$ cat src/rtl/word_byte_serializer.sv
// word_byte_serializer: splits a captured word into a byte stream,
// one byte per valid/ready handshake, with no bubble between words.
module word_byte_serializer #(
  parameter int WORD_BYTES = 2,
  parameter bit MSB_FIRST  = 1'b0
) (
  input  logic                          clk,
  input  logic                          reset,
  input  logic [8*WORD_BYTES-1:0]       word_in,
  input  logic                          word_valid,
  output logic                          word_ready,
  input  logic                          abort,
  output logic [7:0]                    byte_out,
  output logic                          byte_valid,
  input  logic                          byte_ready,
  output logic [$clog2(WORD_BYTES)-1:0] byte_index,
  output logic                          byte_last,
  output logic                          busy
);

  localparam int W  = 8 * WORD_BYTES;
  localparam int CW = $clog2(WORD_BYTES);
  localparam logic [CW-1:0] CNT_LAST = CW'(WORD_BYTES - 1);

  typedef enum logic {
    S_IDLE,
    S_SEND
  } state_t;

  state_t          state_q, state_d;
  logic [CW-1:0]   cnt_q, cnt_d;
  logic [W-1:0]    word_q, word_d;
  logic [7:0]      byte_out_q, byte_out_d;
  logic [CW-1:0]   idx_q, idx_d;
  logic            last_q, last_d;

  logic            sending;
  logic            at_last;
  logic            byte_acc;
  logic            word_acc;

  assign sending  = (state_q == S_SEND);
  assign at_last  = (cnt_q == CNT_LAST);
  assign byte_acc = sending && byte_ready;

  // Ready may open on the final byte so the next word loads bubble-free.
  assign word_ready = !abort && (!sending || (byte_acc && at_last));
  assign word_acc   = word_valid && word_ready;

  always_comb begin
    state_d = state_q;
    cnt_d   = cnt_q;
    word_d  = word_q;
    if (abort) begin
      state_d = S_IDLE;
      cnt_d   = '0;
    end else if (word_acc) begin
      state_d = S_SEND;
      cnt_d   = '0;
      word_d  = word_in;
    end else if (byte_acc) begin
      if (at_last) begin
        state_d = S_IDLE;
        cnt_d   = '0;
      end else begin
        cnt_d = cnt_q + CW'(1);
      end
    end
  end

  // Output byte is computed from next-state so it is registered.
  always_comb begin
    if (MSB_FIRST) begin
      idx_d = CNT_LAST - cnt_d;
    end else begin
      idx_d = cnt_d;
    end
    byte_out_d = '0;
    for (int i = 0; i < WORD_BYTES; i++) begin
      if (idx_d == CW'(i)) begin
        byte_out_d = word_d[8*i +: 8];
      end
    end
    last_d = (state_d == S_SEND) && (cnt_d == CNT_LAST);
  end

  always_ff @(posedge clk or posedge reset) begin
    if (reset) begin
      state_q    <= S_IDLE;
      cnt_q      <= '0;
      word_q     <= '0;
      byte_out_q <= '0;
      idx_q      <= '0;
      last_q     <= 1'b0;
    end else begin
      state_q    <= state_d;
      cnt_q      <= cnt_d;
      word_q     <= word_d;
      byte_out_q <= byte_out_d;
      idx_q      <= idx_d;
      last_q     <= last_d;
    end
  end

  assign byte_out   = byte_out_q;
  assign byte_index = idx_q;
  assign byte_last  = last_q;
  assign byte_valid = sending;
  assign busy       = sending;

endmodule

$ cat config.mk
export PLATFORM = ihp-sg13g2
export DESIGN_NAME = word_byte_serializer
export DESIGN_NICKNAME = d
export VERILOG_FILES = /design/src/rtl/word_byte_serializer.sv
export SDC_FILE = /design/constraint.sdc
export NUM_CORES = 1
export LEC_CHECK = 0
export BUFFER_PORTS_ARGS = -buffer_cell sg13g2_buf_2
export CORE_MARGIN = 22
export CORE_UTILIZATION = 46
export DETAILED_ROUTE_END_ITERATION = 6
export GPL_TIMING_DRIVEN = 1
export PLACE_DENSITY = 0.76
export SYNTH_ARGS = -nofsm -noshare
export SYNTH_HDL_FRONTEND = slang
export SYNTH_SLANG_ARGS = --single-unit
$ cat constraint.sdc
create_clock -name clk -period 1.05 [get_ports clk]
set_input_delay 0.1575 -clock clk [delete_from_list [all_inputs] [get_ports clk]]
set_output_delay 0.1575 -clock clk [all_outputs]
set_load 0.01 [all_outputs]
==> results.yml, run 1 <==
status:
  status: "finished clean"
routing:
  drtAntennaViolNets: 0
  viasPerCell: 5.688
  drt_pre_antenna_iters: 4
  wl_per_cell_um: 26.34
  routed_wl_um: 3635
  drt_iter0_drc: 77
  vias: 785
  drc_errors: 0
global_routing:
  grt_usage_pct: 4.404
  gr-total-overflow: 0
  grt_max_degree: 9
  antenna_found_initial: 0
  grt_pass1_vias: 864
  grt_pass1_wl_um: 5572
yosys:
  syn_inst: 91
  ys_seq_area_share_pct: 63.73
  ys_types: 19
  ys.flop_type: "dfrbpq_1"
  synth.area.top_cells: "dfrbpq_1 64%, mux2_1 17%, inv_1 2.4%"
  syn_nets: 112
  syn_area_um2: 2076
  ys_top_cells_by_count: "27 x dfrbpq_1, 19 x mux2_1, 9 x inv_1"
  yosys.area.top_type_share_pct: 63.73
  synth-seq-cells: 27
  synth_most_common_cell: "dfrbpq_1"
  avgSynthCellArea_um2: 22.81
  yosys.area.top_type: "dfrbpq_1"
  yosysWarnings: 1
pwr:
  p_total_w: 0.002246
  p_per_area_nw_per_um2: 900.9
  leakage_nw: 129.5
  clkPwrFrac_pct: 14.0
  seqPwrFrac_pct: 72.9
  p_sw_w: 0.0003650
  combPwrFrac_pct: 13.1
  swShare_pct: 16.25
  ir_drop_mv: 7.491
  p_int_w: 0.001881
sta:
  worst_pin_slew_ps: 228.5
  drv_fanout: 0
  hold_violations: 0
  finClkSkew_ps: 7.886
  rsz0062_at_grt: "false"
  period_share_pct: 93.79
  period_needed_ps: 984.8
  setup_viol: 0
  drv_slew: 0
  tns_ps: 0
  timing.fmax_mhz: 1015
  relSlewSlack_pct: 90.89
cells_and_area:
  area_growth_syn_to_layout_pct: 20.11
  seq_area_um2: 1326
  nNetsFinal: 158
  drive_gt1_share_pct: 33.33
  postLayoutCoreUtil_pct: 58.15
  nFillCells: 212
  multi_input_area_um2: 660.4
  antenna_cells: 0
job:
  max-cap-violations: 0
setup_path:
  slowest_delay_ps: 220
  worst-endpoint-arrival_ps: 1070
  timing.critical_path.mode_cell: "mux2_1"
  end_kind: "flop"
  crit_slowest_cell: "dfrbpq_2"
  worstPathCellList: "mux2_1, o21ai_1, and2_2, mux2_1"
  crit_path_start_kind: "flop"
  worstSetupPathType: "reg -> reg"
  required_ps: 1130
  crit_fanout: 6
die:
  dieArea_um2: 12360
  initial_utilization_pct: 48.41
  fp.coreArea_um2: 4287
  die_h_um: 111.2
  tap_cells: 0
  rows: 17
  io_pins: 34
  dieWidth_um: 111.2
place:
  gp_congestion: 0.5076
  port_buffers: 33
  dp_hpwl_um: 2956
clock_network:
  cts_resized: 0
  cts_setup_buffers: 0
  htreeDepth: 2
  cts_max_path_buffers: 2
  clk_pin_slew_worst_paths_ps: 80
  cts.sinks: 27
  cts-hold-fix-buffers: 0
  cts-root-buf: "buf_2"
  insertion_delay_ps: 200
  cts_tree: "done"
  numCtsBuffers: 5
worst_hold_path:
  min_path_type: "in -> reg"
==> metrics by stage <==
step / hold WS (ps) / area [µm²] / std cells / setup WS [ps]
4_1_cts: 111.2 / 2486 / 138 / 9.864
2_1_floorplan: 213.3 / 2077 / 91 / 28.96
6_report: 118.2 / 2493 / 138 / 65.18
5_1_grt: 90.73 / 2493 / 138 / 7.239
3_3_place_gp: 298.4 / 2420 / 130 / 36.52
3_5_place_dp: 296.5 / 2420 / 130 / 29.95
==> final timing paths <==
path	startpoint	to	slack (ps)	cells after the start
setup / recovery	busy	byte_out[3]	70	4
hold / removal	word_in[6]	word_q[6]	120	3
setup reg to reg	busy	byte_out[3]	70	4
hold reg to reg	word_q[5]	word_q[5]	320	2
max in group asynchronous	reset	busy	520	3
min in group asynchronous	reset	byte_out[7]	230	2
==> metal layers <==
metal / track usage, % / vias up / routed length (µm)
Metal5: 0 / - / 3
Metal4: 0 / 2 / 54
Metal3: 5.851 / 17 / 1390
Metal2: 12.67 / 339 / 2186
Metal1: - / 427 / -
==> cell type report <==
type | count | share of cell area (%)
sequential | 27 | 53.20
inverter | 9 | 1.965
clock buffer | 7 | 2.402
multi-input combinational | 51 | 26.49
timing repair buffer | 43 | 15.72
clock inverter | 1 | 0.2183
==> cells in the final DEF (no fill, tap or decap) <==
cell type | Yosys | routed
nor2_1 | 5 | 5
buf_8 | 1 | 1
a21oi_1 | 2 | 2
inv_1 | 9 | 10
a221oi_1 | 3 | 3
nand2b_1 | 1 | 1
a22oi_1 | 3 | 3
and2_1 | 2 | 1
o21ai_1 | 4 | 4
mux2_1 | 19 | 19
nand2_1 | 4 | 3
and2_2 | 0 | 1
nand2_2 | 0 | 1
nand3b_1 | 1 | 1
nand3_1 | 3 | 3
nor2b_1 | 2 | 2
dfrbpq_1 | 27 | 25
dfrbpq_2 | 0 | 2
buf_2 | 2 | 40
xor2_1 | 1 | 1
buf_1 | 1 | 9
a21oi_2 | 1 | 1
==> power by group through the flow <==
| stage | combinational [W] | sequential [W] | clock [W] |
|---|---|---|---|
| floorplan | 0.000158 | 0.00167 | 0 |
| global placement | 0.000291 | 0.00166 | 0 |
| detailed placement | 0.000297 | 0.00167 | 0 |
| CTS | 0.000300 | 0.00164 | 0.000329 |
| global route | 0.000322 | 0.00165 | 0.000360 |
| finish | 0.000295 | 0.00164 | 0.000314 |
==> registers in the layout (all words and copies together) (netlist names) <==
name,flops
busy,1
byte_index,1
byte_last,1
byte_out,8
word_q,16
==> kinds of logic (layout without fill, tap and decap cells) <==
group,count (synthesis),count (layout),synth area share [%]
xor gates and xnor gates,1,1,0.6993
AOI/OAI and AO/OA,13,13,6.988
DFF,27,27,63.73
buffers and inverters,13,60,4.721
muxes,19,19,16.61
and+or+nand+nor,18,18,7.256
==> critical path: cells and delay by family (launching register included) <==
kind / cells / cell delay, ps
AND/OR/NAND/NOR: 1 / 190
AO/OA/AOI/OAI: 1 / 110
multiplexers: 2 / 350
flip-flops: 1 / 220
Note: power is estimated with default switching activity, not from simulation.
==> run 2, diff against run 1 <==
--- a/config.mk
+++ b/config.mk
@@ -7,10 +7,11 @@
 export LEC_CHECK = 0
 export BUFFER_PORTS_ARGS = -buffer_cell sg13g2_buf_2
 export CORE_MARGIN = 22
-export CORE_UTILIZATION = 46
+export CORE_UTILIZATION = 45
 export DETAILED_ROUTE_END_ITERATION = 6
 export GPL_TIMING_DRIVEN = 1
-export PLACE_DENSITY = 0.76
+export PLACE_DENSITY = 0.74
+export SLEW_MARGIN = 20
 export SYNTH_ARGS = -nofsm -noshare
 export SYNTH_HDL_FRONTEND = slang
 export SYNTH_SLANG_ARGS = --single-unit
==> run 2 against run 1 <==
Clock skew is 1.4 ps higher. Critical path type unchanged. Design area barely moved. Register-to-register slack worse by 30 ps. Die area up 1.3%. Maximum frequency fell by 3.4%. Final cell count increased by 0.72%.
==> results.yml, run 2 (synthesized netlist as in run 1, its figures left out) <==
die:
  dieWidth_um: 111.9
  die_h_um: 111.9
  initial_utilization_pct: 47.73
  io_pins: 34
  fp.coreArea_um2: 4349
  tap_cells: 0
  rows: 17
  dieArea_um2: 12530
routing:
  wl_metal3_um: 1479
  vias: 801
  drt_iter0_drc: 60
  drt_pre_antenna_iters: 4
  wl_metal4_um: 41
  viasPerCell: 5.763
  routed_wl_um: 3828
  drc_errors: 0
  wl_per_cell_um: 27.54
  drtAntennaViolNets: 0
  drt-metal2-wl_um: 2306
clock_network:
  cts_max_path_buffers: 2
  cts.sinks: 27
  numCtsBuffers: 5
  cts-hold-fix-buffers: 0
  cts_tree: "done"
  insertion_delay_ps: 210
  clk_pin_slew_worst_paths_ps: 70
  htreeDepth: 2
  cts_setup_buffers: 0
  cts-root-buf: "buf_2"
worst_hold_path:
  holdCritStartpoint: "abort"
  worstHoldEndpoint: "busy"
  min_path_type: "in -> reg"
  min_path_cells: 2
status:
  status: "finished clean"
setup_path:
  worst-endpoint-arrival_ps: 1110
  crit_fanout: 6
  worstSetupPathType: "reg -> reg"
  rrSetupSlack_ps: 30
  crit_path_start_kind: "flop"
  reg2reg_to: "byte_out[0]"
  worst_r2r_path_depth: 4
  end_kind: "flop"
  rr_startpoint: "busy"
  required_ps: 1140
cells_and_area:
  layout_commonest_cell: "buf_2"
  nNetsFinal: 159
  area_growth_syn_to_layout_pct: 20.02
  regMostFlops: "word_q"
  nFillCells: 241
  drive_gt1_share_pct: 33.81
  largest_reg_flops: 16
  antenna_cells: 0
  mostFrequentLayoutCells: "42 x buf_2, 25 x dfrbpq_1, 19 x mux2_1, 10 x inv_1, 8 x buf_1"
sta:
  tns_ps: 0
  period_share_pct: 97.05
  setup_viol: 0
  drv_slew: 0
  hold_violations: 0
  finClkSkew_ps: 9.271
  whs_ps: 114.4
  rsz0062_at_grt: "true"
  period_needed_ps: 1019
  timing.fmax_mhz: 981.3
  worst_pin_slew_ps: 212.9
  drv_fanout: 0
  relSlewSlack_pct: 91.51
pwr:
  swShare_pct: 16.74
  combPwrFrac_pct: 13.2
  p_sw_w: 0.0003782
  clkPwrFrac_pct: 14.2
  seqPwrFrac_pct: 72.6
  p_int_w: 0.001880
  ir_drop_mv: 10.14
  p_per_area_nw_per_um2: 906.6
  leakage_nw: 128.6
global_routing:
  grt_pass1_wl_um: 5738
  grt_max_degree: 9
  antenna_found_initial: 0
  grt_pass1_vias: 846
  grt_usage_pct: 4.388
  gr-total-overflow: 0
job:
  max-cap-violations: 0
place:
  dp_hpwl_um: 3195
  gp_congestion: 0.4839
  port_buffers: 33
-- run 2: cell count changes in the layout (fill, tap and decap cells not counted) --
cell and delta:
buf_2 +2, buf_1 -1, buf_4 +1, buf_8 -1, nand2_1 +1, nand2_2 -1
-- run 2: worst max path at each step --
stage                     startpoint           to  slack, ps  depth (start not counted)
after floorplan                 busy  byte_out[0]         30                          5
after global placement          busy  byte_out[3]         30                          4
after detailed placement        busy  byte_out[0]          3                          4
after CTS                 byte_index  byte_out[2]         20                          6
after global routing            busy  byte_out[0]        -10                          4
final                           busy  byte_out[0]         30                          4
-- run 2: per-stage QoR --
step,cells,power (W),setup slack [ps],util [%],area (µm²)
floorplan,91,0.001827,28.96,-,2077
global placement,131,0.001946,34.61,55.49,2413
detailed placement,131,0.001965,2.897,55.49,2413
CTS,139,0.002274,22.09,57.03,2480
global route,139,0.002343,-11.90,57.28,2491
finish,139,0.002258,30.95,57.28,2491
-- run 2: worst max-delay path: stages, from the launching register on --
cell      delay, ps
dfrbpq_2        230
mux2_1          170
o21ai_1         120
and2_2          200
mux2_1          180
-- run 2: cell type report --
cell class | instances | area, µm² | area share, %
repair buffers | 44 | 393.7 | 15.80
multi-input cells | 51 | 656.8 | 26.37
clock inverters | 1 | 5.443 | 0.2185
flip-flops and latches | 27 | 1326 | 53.24
clock buffers | 7 | 59.88 | 2.403
inverters | 9 | 48.99 | 1.966
-- run 2: layer usage --
metal / GRT usage [%] / part of all wire [%]
Metal4: 0 / 1.1
Metal5: 0 / 0
Metal3: 6.049 / 39
Metal2: 12.35 / 60
-- run 2: power by group through the flow --
stage / logic, W / registers (W) / clock network, W
floorplan: 0.000158 / 0.00167 / 0
global placement: 0.000283 / 0.00166 / 0
detailed placement: 0.000297 / 0.00167 / 0
CTS: 0.000299 / 0.00164 / 0.000335
global route: 0.000326 / 0.00165 / 0.000369
finish: 0.000297 / 0.00164 / 0.000321
-- run 2: timing repair --
item | 4_1_cts | 5_1_grt
hold endpoints to repair | 0 | 0
pin swaps | 0 | 1
setup endpoints to repair | 5 | 16
resized for setup | 1 | 4
==> run 3, diff against run 2 <==
--- a/config.mk
+++ b/config.mk
@@ -10,6 +10,7 @@
 export CORE_UTILIZATION = 45
 export DETAILED_ROUTE_END_ITERATION = 6
 export GPL_TIMING_DRIVEN = 1
+export MAX_ROUTING_LAYER = Metal4
 export PLACE_DENSITY = 0.74
 export SLEW_MARGIN = 20
 export SYNTH_ARGS = -nofsm -noshare
==> run 3 against run 2 <==
Register-to-register slack about the same. Largest power group unchanged. First-iteration DRC count down 28%. Wire length down 0.52%. Sequential power about the same.
==> results.yml, run 3 (synthesized netlist as in run 1, its figures left out) <==
pwr:
  p_total_w: 0.002255
  p_per_area_nw_per_um2: 905.1
  ir_drop_mv: 10.10
  leakage_nw: 128.6
sta:
  worst_pin_slew_ps: 210.5
  relSlewSlack_pct: 91.60
  period_needed_ps: 1020
  finClkSkew_ps: 10.03
  period_share_pct: 97.15
  whs_ps: 113.2
  hold_violations: 0
  drv_fanout: 0
  setup_viol: 0
  final.setup.worst_slack_ps: 29.92
  drv_slew: 0
  rsz0062_at_grt: "true"
  timing.fmax_mhz: 980.3
cells_and_area:
  postLayoutCoreUtil_pct: 57.28
  drive_gt1_share_pct: 33.81
  layout_commonest_cell: "buf_2"
  regMostFlops: "word_q"
  largest_reg_flops: 16
  mostFrequentLayoutCells: "42 x buf_2, 25 x dfrbpq_1, 19 x mux2_1, 10 x inv_1, 8 x buf_1"
  nNetsFinal: 159
  area_growth_syn_to_layout_pct: 20.02
  layoutNonFillerInstCount: 139
  antenna_cells: 0
global_routing:
  antenna_found_initial: 0
  grt_pass1_wl_um: 5760
  grt_max_degree: 9
  grt_usage_pct: 6.091
  gr-total-overflow: 0
  grt_pass1_vias: 850
job:
  max-cap-violations: 0
clock_network:
  cts-hold-fix-buffers: 0
  numCtsBuffers: 5
  clk_pin_slew_worst_paths_ps: 70
  htreeDepth: 2
  cts-root-buf: "buf_2"
  cts_max_path_buffers: 2
  cts_tree: "done"
  insertion_delay_ps: 210
  cts.sinks: 27
die:
  tap_cells: 0
  rows: 17
  dieArea_um2: 12530
  io_pins: 34
  die_h_um: 111.9
  dieWidth_um: 111.9
  initial_utilization_pct: 47.73
  fp.coreArea_um2: 4349
routing:
  drt_pre_antenna_iters: 4
  routed_wl_um: 3808
  drtAntennaViolNets: 0
  drt_iter0_drc: 43
  drc_errors: 0
  vias: 795
  wl_per_cell_um: 27.40
  viasPerCell: 5.719
place:
  dp_hpwl_um: 3195
  dp.cells: 131
  port_buffers: 33
  preCtsSetupSlack_ps: 2.897
  gp_congestion: 0.5949
setup_path:
  crit_fanout: 6
  crit_path_start_kind: "flop"
  worst-endpoint-arrival_ps: 1110
  end_kind: "flop"
  worstSetupPathType: "reg -> reg"
  required_ps: 1140
worst_hold_path:
  min_path_type: "in -> reg"
status:
  status: "finished clean"
run 3: cell counts in the layout (fill, tap and decap cells not counted):
No cell type changed its count.
run 3: per-stage QoR:
step / area, µm² / TNS, ps
after floorplan: 2077 / 0
after global placement: 2413 / 0
after detailed placement: 2413 / 0
after CTS: 2480 / 0
after global routing: 2491 / -20.01
final: 2491 / 0
run 3: layout make-up:
class | count | area (µm²)
sequential | 27 | 1326
inverter | 9 | 48.99
fill | 241 | 1858
multi-input combinational | 51 | 656.8
timing repair buffer | 44 | 393.7
clock buffer | 7 | 59.88
clock inverter | 1 | 5.443
run 3: metal layers:
| layer | vias to the layer above | wire length [µm] | GRT usage [%] |
|---|---|---|---|
| Metal5 | - | 0 | - |
| Metal4 | 0 | 105 | 0 |
| Metal2 | 351 | 2231 | 12.16 |
| Metal3 | 18 | 1471 | 6.107 |
| Metal1 | 426 | - | - |
run 3: report_power, final:
group          total [W]  switching, W  internal, W
registers        0.00164     0.0000432      0.00160
clock network   0.000320      0.000200     0.000120
logic           0.000295      0.000131     0.000164
total            0.00225      0.000375      0.00188
run 3: repair_timing:
action,4_1_cts,5_1_grt
setup buffers,0,0
resized for setup,1,4
pin swaps,0,2
endpoints found under the setup margin,5,16
run 3: worst max-delay path, stage by stage (launching register included):
cell and delay (ps):
dfrbpq_2 230, mux2_1 170, o21ai_1 120, and2_2 200, mux2_1 180
run 3: path summary, 6_finish.rpt:
check | startpoint | endpoint | slack, ps | cells after the start
setup / recovery | busy | byte_out[0] | 30 | 4
hold / removal | abort | busy | 110 | 2
setup reg to reg | busy | byte_out[0] | 30 | 4
hold reg to reg | word_q[4] | word_q[4] | 330 | 1
max in group asynchronous | reset | word_q[0] | 500 | 3
min in group asynchronous | reset | word_q[7] | 260 | 2
